**config.mk**
```make
export PLATFORM = ihp-sg13g2
export DESIGN_NAME = zero_detector_stim_serializer
export DESIGN_NICKNAME = d
export VERILOG_FILES = /design/src/rtl/zero_detector_stim_serializer.sv
export SDC_FILE = /design/constraint.sdc
export NUM_CORES = 1
export LEC_CHECK = 0
export ABC_AREA = 1
export BUFFER_PORTS_ARGS = -buffer_cell sg13g2_buf_2
export CAP_MARGIN = 5
export CORE_AREA = 20 20 83 86
export DETAILED_ROUTE_END_ITERATION = 6
export DIE_AREA = 0 0 103 106
export GPL_TIMING_DRIVEN = 0
export SYNTH_ARGS = -nofsm -noshare
export SYNTH_HDL_FRONTEND = slang
export SYNTH_SLANG_ARGS = --single-unit
export TNS_END_PERCENT = 10
```
**constraint.sdc**
```tcl
create_clock -name clk -period 1.2 [get_ports clk]
set_input_delay 0.24 -clock clk [delete_from_list [all_inputs] [get_ports clk]]
set_output_delay 0.24 -clock clk [all_outputs]
set_load 0.005 [all_outputs]
```
**src/rtl/zero_detector_stim_serializer.sv**
```systemverilog
// Parallel-to-serial front end for the Mealy zero detector: valid/ready word in, one bit per clock out.
// Optional trailing even-parity bit per word when ZERO_DET_SER_PARITY_EN is defined.
module zero_detector_stim_serializer #(
  parameter int unsigned WIDTH     = 8,
  parameter bit          MSB_FIRST = 1'b1,
  parameter bit          IDLE_BIT  = 1'b1
) (
  input  logic             clk,
  input  logic             rst,
  input  logic [WIDTH-1:0] din,
  input  logic             din_valid,
  output logic             din_ready,
  output logic             x_out,
  output logic             x_valid,
  output logic             busy,
  output logic             done
);

  localparam int unsigned CNT_W = $clog2(WIDTH);

`ifdef ZERO_DET_SER_PARITY_EN
  typedef enum logic [1:0] {ST_IDLE, ST_SHIFT, ST_PARITY} state_t;
`else
  typedef enum logic [1:0] {ST_IDLE, ST_SHIFT} state_t;
`endif

  state_t             state_q, state_d;
  logic [WIDTH-1:0]   shreg_q, shreg_d;
  logic [CNT_W-1:0]   cnt_q, cnt_d;
  logic               x_out_q, x_out_d;
  logic               x_valid_q, x_valid_d;
  logic               busy_q, busy_d;
  logic               done_q, done_d;
  logic               accept;
  logic               load;
  logic               go_idle;
  logic               load_bit;
  logic [WIDTH-1:0]   load_rest;
  logic               next_bit;
  logic [WIDTH-1:0]   next_rest;
`ifdef ZERO_DET_SER_PARITY_EN
  logic               parity_q, parity_d;
`endif

  // Bit ordering: x_out holds the bit on the wire, shreg holds the bits still to send.
  always_comb begin
    if (MSB_FIRST) begin
      load_bit  = din[WIDTH-1];
      load_rest = din << 1;
      next_bit  = shreg_q[WIDTH-1];
      next_rest = shreg_q << 1;
    end else begin
      load_bit  = din[0];
      load_rest = din >> 1;
      next_bit  = shreg_q[0];
      next_rest = shreg_q >> 1;
    end
  end

  // Next-state and output logic.
  always_comb begin
    state_d   = state_q;
    shreg_d   = shreg_q;
    cnt_d     = cnt_q;
    x_out_d   = x_out_q;
    x_valid_d = x_valid_q;
    busy_d    = busy_q;
    done_d    = 1'b0;
    din_ready = 1'b0;
    load      = 1'b0;
    go_idle   = 1'b0;
`ifdef ZERO_DET_SER_PARITY_EN
    parity_d  = parity_q;
`endif

    case (state_q)
      ST_IDLE:   din_ready = 1'b1;
`ifdef ZERO_DET_SER_PARITY_EN
      ST_SHIFT:  din_ready = 1'b0;
      ST_PARITY: din_ready = 1'b1;
`else
      ST_SHIFT:  din_ready = (cnt_q == '0);
`endif
      default:   din_ready = 1'b0;
    endcase
    if (rst) din_ready = 1'b0;
    accept = din_valid && din_ready;

    case (state_q)
      ST_IDLE: begin
        if (accept) load = 1'b1;
        else        go_idle = 1'b1;
      end
      ST_SHIFT: begin
        if (cnt_q != '0) begin
          x_out_d = next_bit;
          shreg_d = next_rest;
          cnt_d   = cnt_q - CNT_W'(1);
`ifndef ZERO_DET_SER_PARITY_EN
          done_d  = (cnt_q == CNT_W'(1));
`endif
        end else begin
`ifdef ZERO_DET_SER_PARITY_EN
          state_d = ST_PARITY;
          x_out_d = parity_q;
          done_d  = 1'b1;
`else
          if (accept) load = 1'b1;
          else        go_idle = 1'b1;
`endif
        end
      end
`ifdef ZERO_DET_SER_PARITY_EN
      ST_PARITY: begin
        if (accept) load = 1'b1;
        else        go_idle = 1'b1;
      end
`endif
      default: go_idle = 1'b1;
    endcase

    if (load) begin
      state_d   = ST_SHIFT;
      shreg_d   = load_rest;
      cnt_d     = CNT_W'(WIDTH - 1);
      x_out_d   = load_bit;
      x_valid_d = 1'b1;
      busy_d    = 1'b1;
`ifdef ZERO_DET_SER_PARITY_EN
      parity_d  = ^din;
`endif
    end else if (go_idle) begin
      state_d   = ST_IDLE;
      x_out_d   = IDLE_BIT;
      x_valid_d = 1'b0;
      busy_d    = 1'b0;
    end
  end

  // State and output registers; reset drops any word in flight.
  always_ff @(posedge clk) begin
    if (rst) begin
      state_q   <= ST_IDLE;
      shreg_q   <= '0;
      cnt_q     <= '0;
      x_out_q   <= IDLE_BIT;
      x_valid_q <= 1'b0;
      busy_q    <= 1'b0;
      done_q    <= 1'b0;
`ifdef ZERO_DET_SER_PARITY_EN
      parity_q  <= 1'b0;
`endif
    end else begin
      state_q   <= state_d;
      shreg_q   <= shreg_d;
      cnt_q     <= cnt_d;
      x_out_q   <= x_out_d;
      x_valid_q <= x_valid_d;
      busy_q    <= busy_d;
      done_q    <= done_d;
`ifdef ZERO_DET_SER_PARITY_EN
      parity_q  <= parity_d;
`endif
    end
  end

  assign x_out   = x_out_q;
  assign x_valid = x_valid_q;
  assign busy    = busy_q;
  assign done    = done_q;

endmodule

```
After elaboration in Yosys (flattened, before gate mapping)
Index checks and enable logic that the tools add are counted.
{ "classes": {"n_eq_ne": 1, "bitwise_logic": 2, "n_mux": 22, "reduce_logical": 12, "add_sub_neg": 1} }
{ "ops": {"columns": ["operator", "n"], "rows": [
  ["$mux W8", 3],
  ["$mux W1", 13],
  ["$mux W3", 3],
  ["$reduce_bool A3 Y1", 3],
  ["$pmux W1 S2", 3],
  ["$reduce_bool A2 Y1", 3],
  ["$reduce_and A2 Y1", 2],
  ["$eq A3 B1 Y1 const B", 1],
  ["$logic_not A3 Y1", 1],
  ["$reduce_or A3 Y1", 1],
  ["$sub A3 B1 Y3 const B", 1],
  ["$logic_not A2 Y1", 1],
  ["$not A1 Y1", 2],
  ["$logic_and A1 B1 Y1", 1]
]} }
{ "word_totals": {"in_bits": 11, "word_cells": 44, "reg_bits": 14, "output_inout_bits": 5} }

Logic depth before layout (Yosys ltp)
Gate-level depths: netlist of the first run.
{ "logic_depth": {"depth_word": 9, "ltp_mapped": 7, "ltp_nobuf": 7} }

Least setup slack after synthesis of the first run
No wires, ideal clock.
{ "synth_path": {"path_type": "reg-to-reg", "startpoint": "register cnt_q[0]", "endpoint": "register shreg_q[2]", "n_path_buf": 0, "arrival_ns": 0.735, "stages_incl_launch_ff": 7, "path_slack_ns": 0.346, "required_time_ns": 1.080, "setup_time_ns": 0.120, "synth_period_minus_slack_ns": 0.854, "path_cell_list": "dfrbpq_1 > nor2_2 > a21oi_2 > a21oi_2 > nand2_1 > nor2b_1 > nor2b_1"} }
{ "synth_via": {"elab_chain_len": 9, "word_cells_on_any_way": 12, "cone_classes": "6 x mux; 6 x reduce/logical"} }
{ "synth_rtl": {"columns": ["item", "line", "rtl"], "rows": [
  ["start, declared", "29", "logic [CNT_W-1:0] cnt_q, cnt_d;"],
  ["start signal, assigned", "156", "cnt_q <= cnt_d;"],
  ["$logic_not A3 Y1", "82", "ST_SHIFT: din_ready = (cnt_q == '0);"],
  ["$pmux W1 S2", "76", "case (state_q)"],
  ["$mux W1", "86", "if (rst) din_ready = 1'b0;"],
  ["$logic_and A1 B1 Y1", "87", "accept = din_valid && din_ready;"],
  ["$mux W1", "91, 108", null],
  ["$mux W1", "95", "if (cnt_q != '0) begin"],
  ["$pmux W1 S2", "89", "case (state_q)"],
  ["$reduce_bool A2 Y1 (no line)", null, null],
  ["$reduce_and A2 Y1 (no line)", null, null],
  ["end signal, assigned", "155", "shreg_q <= shreg_d;"],
  ["end, declared", "28", "logic [WIDTH-1:0] shreg_q, shreg_d;"]
]} }
Several ways; a longest one is shown, not always the timed one.
A chain may end at the register's enable or synchronous reset.

Worst setup path in the final report of the first run
{ "layout_path": {"startpoint": "register cnt_q[0]", "endpoint": "register shreg_q[4]"} }
The elaborated chain is that of the path after synthesis.

==> results.toml, run 1 <==
[floorplanning]
core-area_um2 = 3770
taps = 0
die_x_um = 103
start_util_pct = 33.3
die_h_um = 106
rows = 16
io_pins = 16
die_area_um2 = 10900

[clock_tree]
root_buffer = "buf_2"
clk_pin_slew_ns = 0.07
clk_path_buf_depth = 2
postCtsHoldBufs = 0
clock_sinks = 13
cts_buffers = 3
htreeDepth = 1
clk_latency_ns = 0.17
cts_tree = "built"

[yosys]
ys_warn_count = 1
syn-mean-instance-area_um2 = 14.8
synth_area_um2 = 1260
yosysUniqueCellTypes = 18
syn_inst = 85
ys_ff_latch = 13
synth-seq-area-share_pct = 50.7

[power]
p_switching_uw = 156
switching_share_pct = 18.1
p_leak_uw = 0.144
p_int_uw = 708
pwr-share-seq_pct = 71.9
clkPwrFrac_pct = 16.3
peakVddDrop_mv = 3.06
p_per_area_nw_per_um2 = 560
combPwrFrac_pct = 11.8

[sta]
timing.slew.headroom_pct = 92.7
hold_ws_ns = 0.230
slew_viol_final = 0
drv_fanout = 0
tightest_slew_ns = 0.184
rsz0062_at_grt = "no"
fmax_mhz = 928
tns_ns = 0
layout_min_cycle_time_ns = 1.08
clock_skew_ns = 0.00430
finalSetupViolCount = 0
fin_crit_sh_pct = 89.8
hold_viol = 0

[cells_and_area]
fin_util_pct = 40.9
drive_gt1_share_pct = 20.0
nets = 132
antennaDiodeCount = 0
area_delta_synth_final_pct = 22.7

[routing]
vias = 587
drtAntennaViolNets = 0
dr.pass1.iters = 4
wirelength_um = 2310
wire_per_inst_um = 19.2
drtIter0Drc = 15
route.detailed.drc = 0
drt-vias-per-instance = 4.89

[worst_setup_path]
critPathCaptureType = "register"
slowest_stage = "dfrbpq_1"
worstPathMaxFanout = 8
r2r-end = "shreg_q[4]"
crit_end = "shreg_q[4]"
cp-startpoint = "cnt_q[0]"
reg2reg_slack_ns = 0.12
required_ns = 1.26
path_delay_family = "simple AND/OR/NAND/NOR gates"
critPathMaxStageDelay_ns = 0.23
cp_num_buf_inv = 1
r2r_cells = 7
critPathLaunchType = "register"
crit_cells = 7
crit_type = "register to register"
critPathArrivalTime_ns = 1.14
crit_chain = "nor2_2 -> a21oi_2 -> buf_2 -> a21oi_2 -> nand2_1 -> nor2b_1 -> nor2b_1"
worstReg2RegStart = "cnt_q[0]"

[hold_path]
hold_depth = 3
hp-class = "primary input to register"

[outcome]
outcome = "finished, final reports clean"

[grt]
grtUsageTotal_pct = 3.22
grt_max_degree = 9
grt_pass1_vias = 617
grt_pass1_wl_um = 3840
antenna_found_initial = 0
grt_overflow = 0

[placed_design]
port_buffers = 14
gp_congestion = 0.487
dp.final_hpwl_um = 1830

[run]
max-cap-violations = 0
-- power by group through the flow --
stage               logic (uW)  registers (uW)  clock network, uW
detailed placement         101             633                  0
finish                     102             621                141
global placement          95.0             632                  0
floorplan                 64.7             630                  0
CTS                        101             620                151
global route               118             620                166
-- through the flow --
stage          area [um2]  setup WS, ns  std cells  power (uW)
2_1_floorplan        1340         0.346         97         694
3_3_place_gp         1470         0.143        111         727
3_5_place_dp         1500        0.0295        115         733
4_1_cts              1530        0.0455        119         871
5_1_grt              1540       0.00159        120         904
6_report             1540         0.123        120         864
-- worst register-to-register path, stage delays in order (launching register included) --
cell and delay, ns:
dfrbpq_1 0.23, nor2_2 0.11, a21oi_2 0.09, buf_2 0.14, a21oi_2 0.18, nand2_1 0.08
nor2b_1 0.08, nor2b_1 0.06
-- metal layers --
layer,routed length [um],up-vias,global-route usage (%)
Metal5,0,-,0
Metal4,0,0,0
Metal3,1020,0,5.17
Metal2,1280,250,8.14
Metal1,-,337,-
-- logic make-up after synthesis --
family                 count (synthesis)  share of synthesized area [%]
AOI/OAI and AO/OA                     10                           8.51
buffers and inverters                 12                           6.93
other                                  1                          0.577
DFF                                   13                           50.7
and+or+nand+nor                       49                           33.3
-- sequential cells by signal (all words and copies together) (netlist names) --
name / count
shreg_q: 7
x_out: 1
done: 1
cnt_q: 3
state_q: 1
-- area by class of cell --
| class | count | area (um2) |
|---|---|---|
| clock inverter | 1 | 5.44 |
| multi-input combinational | 59 | 526 |
| buffer | 3 | 38.1 |
| sequential | 13 | 637 |
| clock buffer | 3 | 27.2 |
| tie | 13 | 94.3 |
| inverter | 9 | 49.0 |
| timing repair buffer | 19 | 165 |
| fill | 248 | 2230 |
-- cell usage after synthesis (all sizes together) --
cell	instances	area [um2]
nor4	1	10.9
dfrbpq	13	637
nor3	1	16.3
buf	3	38.1
inv	9	49.0
nand4	6	65.3
nor2	6	47.2
tiehi	1	7.26
a21oi	5	56.2
nand2	23	171
a21o	1	12.7
a22oi	1	10.8
o21ai	3	27.2
nor2b	12	109
-- cells in the final DEF (no fill, tap or decap) --
master	Yosys	layout
nand2_1	22	22
buf_2	0	18
dfrbpq_1	13	13
tiehi	1	13
nor2b_1	12	12
inv_1	9	10
buf_1	2	6
nand4_1	6	6
nor2_1	5	5
a21oi_1	3	3
o21ai_1	3	3
a21oi_2	2	2
nor2_2	1	1
nand2_2	1	1
buf_8	1	1
nor3_2	1	1
a22oi_1	1	1
nor4_1	1	1
a21o_1	1	1
-- worst min path at each step --
stage	slack, ns	from	endpoint
floorplan	0.24	cnt_q[2]	done
finish	0.23	din[7]	x_out
global route	0.24	din[7]	x_out
CTS	0.23	din[7]	x_out
global placement	0.25	cnt_q[2]	done
detailed placement	0.25	cnt_q[2]	done
-- timing repair --
item	in CTS	in global routing
gates resized for setup	0	1
setup endpoints to repair	0	7
setup buffers	0	1
No activity file was read; power rests on OpenSTA's default activity.
==> run 2, diff against run 1 <==
--- a/config.mk
+++ b/config.mk
@@ -12,6 +12,7 @@
 export DETAILED_ROUTE_END_ITERATION = 6
 export DIE_AREA = 0 0 103 106
 export GPL_TIMING_DRIVEN = 0
+export MAX_ROUTING_LAYER = Metal4
 export SYNTH_ARGS = -nofsm -noshare
 export SYNTH_HDL_FRONTEND = slang
 export SYNTH_SLANG_ARGS = --single-unit
==> run 2 against run 1 <==
Effect of this change:
- sequential share of layout area unchanged
- non-clock buffer count unchanged
- cell area stayed put
- via count up 0.34%
- sequential cell count did not move
- utilization is the same
- routed wire length increased by 0.56%
- count of clock-buffer cells in the layout did not move
- setup slack got worse by 0.0060 ns
- final cell count unchanged
- critical path type unchanged
- largest cell class unchanged
- highest routed layer unchanged
==> results.toml, run 2 (synthesized netlist as in run 1, its figures left out) <==
[outcome]
outcome = "finished, final reports clean"

[floorplanning]
core-area_um2 = 3770
start_util_pct = 33.3
rows = 16
io_pins = 16
die_area_um2 = 10900
die_h_um = 106
taps = 0
die_x_um = 103

[cells_and_area]
nets = 132
final_cell_mix = "22 x nand2_1, 18 x buf_2, 13 x dfrbpq_1, 13 x tiehi, 12 x nor2b_1"
area_delta_synth_final_pct = 22.7
final-instance-count-excl-fill = 120
layout_commonest_cell = "nand2_1"
largest_reg_flops = 7
drive_gt1_share_pct = 20.0
largest-register = "shreg_q"
antennaDiodeCount = 0
nFillCells = 248
top_regs = "shreg_q (7), cnt_q (3)"

[worst_setup_path]
worstReg2RegStart = "cnt_q[0]"
crit_type = "register to register"
r2r_cells = 7
cp-startpoint = "cnt_q[0]"
crit_chain = "nor2_2 -> a21oi_2 -> buf_2 -> a21oi_2 -> nand2_1 -> nor2b_1 -> nor2b_1"
critPathMaxStageDelay_ns = 0.23
r2r-end = "shreg_q[4]"
worstPathMaxFanout = 8
reg2reg_slack_ns = 0.12
slowest_stage = "dfrbpq_1"
required_ns = 1.26
critPathArrivalTime_ns = 1.14
critPathLaunchType = "register"
critPathCaptureType = "register"
crit_end = "shreg_q[4]"

[power]
p_leak_uw = 0.144
p_per_area_nw_per_um2 = 560
peakVddDrop_mv = 3.06

[sta]
hold_viol = 0
fmax_mhz = 923
finalSetupViolCount = 0
tightest_slew_ns = 0.182
timing.slew.headroom_pct = 92.7
rsz0062_at_grt = "no"
slew_viol_final = 0
drv_fanout = 0
clock_skew_ns = 0.00489
layout_min_cycle_time_ns = 1.08
hold_ws_ns = 0.231
fin_crit_sh_pct = 90.3
tns_ns = 0

[routing]
wire_per_inst_um = 19.3
drt-vias-per-instance = 4.91
wirelength_um = 2320
drtIter0Drc = 22
dr.pass1.iters = 3
drtAntennaViolNets = 0
route.detailed.drc = 0
vias = 589

[clock_tree]
htreeDepth = 1
root_buffer = "buf_2"
cts_tree = "built"
postCtsHoldBufs = 0
clk_path_buf_depth = 2
clk_latency_ns = 0.18
clk_pin_slew_ns = 0.08
clock_sinks = 13
cts_buffers = 3

[grt]
grt_pass1_vias = 627
metal4_usage_pct = 0
antenna_found_initial = 0
grt_max_degree = 9
grt_use_metal3_pct = 5.17
busiest_layer = "Metal2"
grt_pass1_wl_um = 3870
grt_overflow = 0
grtUsageTotal_pct = 4.53
grt_use_metal2_pct = 8.18

[run]
max-cap-violations = 0

[placed_design]
dp.cells = 115
port_buffers = 14
dp.final_hpwl_um = 1830
gp_congestion = 0.599

[hold_path]
hold_depth = 3
hp-class = "primary input to register"
## run 2: cell counts in the layout (fill, tap and decap cells not counted)
Identical to the previous run, type by type.
## run 2: layout make-up
cell class / instances / area, um2 / share of cell area (%)
flip-flops and latches: 13 / 637 / 41.3
multi-input cells: 59 / 526 / 34.1
repair buffers: 19 / 165 / 10.7
tie cells: 13 / 94.3 / 6.12
inverters: 9 / 49.0 / 3.18
plain buffers: 3 / 38.1 / 2.47
clock buffers: 3 / 27.2 / 1.76
clock inverters: 1 / 5.44 / 0.353
## run 2: power breakdown
group / internal [uW] / total, uW / switching (uW)
sequential: 609 / 621 / 11.4
clock: 52.8 / 141 / 88.2
combinational: 45.4 / 103 / 57.2
total: 707 / 864 / 157
## run 2: how the worst min path moves through the flow
stage              from     to  slack (ns)
4_1_cts          din[7]  x_out        0.23
2_1_floorplan  cnt_q[2]   done        0.24
3_5_place_dp   cnt_q[2]   done        0.25
6_report         din[7]  x_out        0.23
3_3_place_gp   cnt_q[2]   done        0.25
5_1_grt          din[7]  x_out        0.24
## run 2: layer usage
| metal | share of wire, % | routed length [um] |
|---|---|---|
| Metal2 | 55 | 1280 |
| Metal3 | 45 | 1040 |
| Metal4 | 0 | 0 |
| Metal5 | 0 | 0 |
## run 2: repair_timing
item | CTS | global route
gates resized for setup | 0 | 1
setup buffers | 0 | 1
endpoints found under the setup margin | 0 | 7
## run 2: worst max-delay path, delay by kind of cell (launching register included)
family | cells | cell delay (ns)
AO/OA/AOI/OAI | 2 | 0.26
buffers and inverters | 1 | 0.14
AND/OR/NAND/NOR | 4 | 0.33
flip-flops | 1 | 0.23
## run 2: per-stage QoR
step	power [uW]	setup WS [ns]	instance area [um2]	utilization (%)
floorplan	694	0.346	1340	-
global placement	727	0.143	1470	39.0
detailed placement	733	0.0295	1500	39.8
CTS	871	0.0455	1530	40.6
global route	904	0.00159	1540	40.9
finish	864	0.117	1540	40.9
==> run 3, diff against run 2 <==
--- a/config.mk
+++ b/config.mk
@@ -13,6 +13,7 @@
 export DIE_AREA = 0 0 103 106
 export GPL_TIMING_DRIVEN = 0
 export MAX_ROUTING_LAYER = Metal4
+export RECOVER_POWER = 25
 export SYNTH_ARGS = -nofsm -noshare
 export SYNTH_HDL_FRONTEND = slang
 export SYNTH_SLANG_ARGS = --single-unit
==> run 3 against run 2 <==
Effect of this change:
- worst hold slack is essentially flat
- highest routed layer unchanged
- power decreased by 0.14%
- critical path depth unchanged
- first-iteration DRC count decreased by 9.1%
- setup slack is the same
- non-clock buffer count stayed put
- sequential cell count stayed put
- cell area down 0.35%
==> results.toml, run 3 (synthesized netlist as in run 1, its figures left out) <==
[outcome]
outcome = "finished, final reports clean"

[grt]
grt_pass1_vias = 627
grtUsageTotal_pct = 4.53
grt_max_degree = 9
grt_pass1_wl_um = 3870
grt_overflow = 0
antenna_found_initial = 0

[floorplanning]
die_h_um = 106
start_util_pct = 33.3
io_pins = 16
die_x_um = 103
core-area_um2 = 3770
rows = 16
taps = 0
die_area_um2 = 10900

[clock_tree]
cts_buffers = 3
root_buffer = "buf_2"
clk_path_buf_depth = 2
htreeDepth = 1
clk_latency_ns = 0.18
clk_pin_slew_ns = 0.08
postCtsHoldBufs = 0
cts_tree = "built"
clock_sinks = 13

[routing]
route.detailed.drc = 0
dr.pass1.iters = 3
wl_metal4_um = 0
drtAntennaViolNets = 0
wire_per_inst_um = 19.3
wl_metal2_um = 1280
vias = 585
drt-vias-per-instance = 4.88
dr_wl_metal3_um = 1030
drtIter0Drc = 20
wirelength_um = 2310

[power]
peakVddDrop_mv = 3.06
p_per_area_nw_per_um2 = 562
p_leak_uw = 0.144

[placed_design]
dp.cells = 115
port_buffers = 14
gp_congestion = 0.599
place_area_um2 = 1500
dp.final_hpwl_um = 1830
dp_slack_ns = 0.0295

[sta]
timing.slew.headroom_pct = 92.7
clock_skew_ns = 0.00503
finalWorstSetupSlack_ns = 0.117
slew_viol_final = 0
fin_crit_sh_pct = 90.3
rsz0062_at_grt = "no"
tightest_slew_ns = 0.182
drv_fanout = 0
hold_viol = 0
finalSetupViolCount = 0
layout_min_cycle_time_ns = 1.08
tns_ns = 0
fmax_mhz = 923

[worst_setup_path]
crit_chain = "nor2_2 -> a21oi_2 -> buf_2 -> a21oi_2 -> nand2_1 -> nor2b_1 -> nor2b_1"
critPathArrivalTime_ns = 1.14
r2r_cells = 7
reg2reg_slack_ns = 0.12
critPathMaxStageDelay_ns = 0.23
crit_type = "register to register"
cp-startpoint = "cnt_q[0]"
worstReg2RegStart = "cnt_q[0]"
r2r-end = "shreg_q[4]"
critPathLaunchType = "register"
crit_end = "shreg_q[4]"
critPathCaptureType = "register"
worstPathMaxFanout = 8
required_ns = 1.26
slowest_stage = "dfrbpq_1"

[run]
max-cap-violations = 0

[cells_and_area]
final-instance-count-excl-fill = 120
area_delta_synth_final_pct = 22.2
drive_gt1_share_pct = 17.5
antennaDiodeCount = 0
fin_util_pct = 40.7
final_cell_area_um2 = 1540
largest_reg_flops = 7
final_cell_mix = "22 x nand2_1, 15 x buf_2, 13 x dfrbpq_1, 13 x tiehi, 12 x nor2b_1"
largest-register = "shreg_q"
top_regs = "shreg_q (7), cnt_q (3)"
layout_commonest_cell = "nand2_1"
nets = 132

[hold_path]
hp-class = "primary input to register"
[run 3: cell count changes in the layout (fill, tap and decap cells not counted)]
cell,delta
buf_2,-3
buf_1,+3
[run 3: repair_timing]
| item | in CTS | in global routing |
|---|---|---|
| endpoints found under the setup margin | 0 | 7 |
| gates resized for setup | 0 | 1 |
| setup buffers | 0 | 1 |
[run 3: area by class of cell]
type / count / area [um2]
plain buffers: 3 / 38.1
clock buffers: 3 / 27.2
clock inverters: 1 / 5.44
fillers: 250 / 2240
inverters: 9 / 49.0
multi-input cells: 59 / 526
flip-flops and latches: 13 / 637
tie cells: 13 / 94.3
repair buffers: 19 / 160
[run 3: power breakdown]
group	switching [uW]	internal, uW
registers	11.3	609
logic	57.2	44.4
clock network	88.0	52.8
[run 3: metrics by stage]
step                hold slack (ns)  total power, uW
floorplan                     0.236              694
global placement              0.246              727
detailed placement            0.253              733
CTS                           0.227              871
global route                  0.240              903
finish                        0.232              863
[run 3: worst min-delay path by stage]
stage	endpoint	depth (start not counted)	startpoint	slack [ns]
2_1_floorplan	done	1	cnt_q[2]	0.24
3_3_place_gp	done	1	cnt_q[2]	0.25
3_5_place_dp	done	1	cnt_q[2]	0.25
4_1_cts	x_out	3	din[7]	0.23
5_1_grt	x_out	3	din[7]	0.24
6_report	x_out	3	din[7]	0.23
[run 3: worst max-delay path, delay by kind of cell, from the launching register on]
family	cells	cell delay, ns
AOI/OAI and AO/OA	2	0.26
buffers and inverters	1	0.14
DFF	1	0.23
and+or+nand+nor	4	0.33
[run 3: routing by layer]
metal	track usage (%)	share of wire, %	vias to the layer above
Metal5	-	0	-
Metal4	0	0	0
Metal3	5.17	45	0
Metal2	8.18	55	248
Metal1	-	-	337
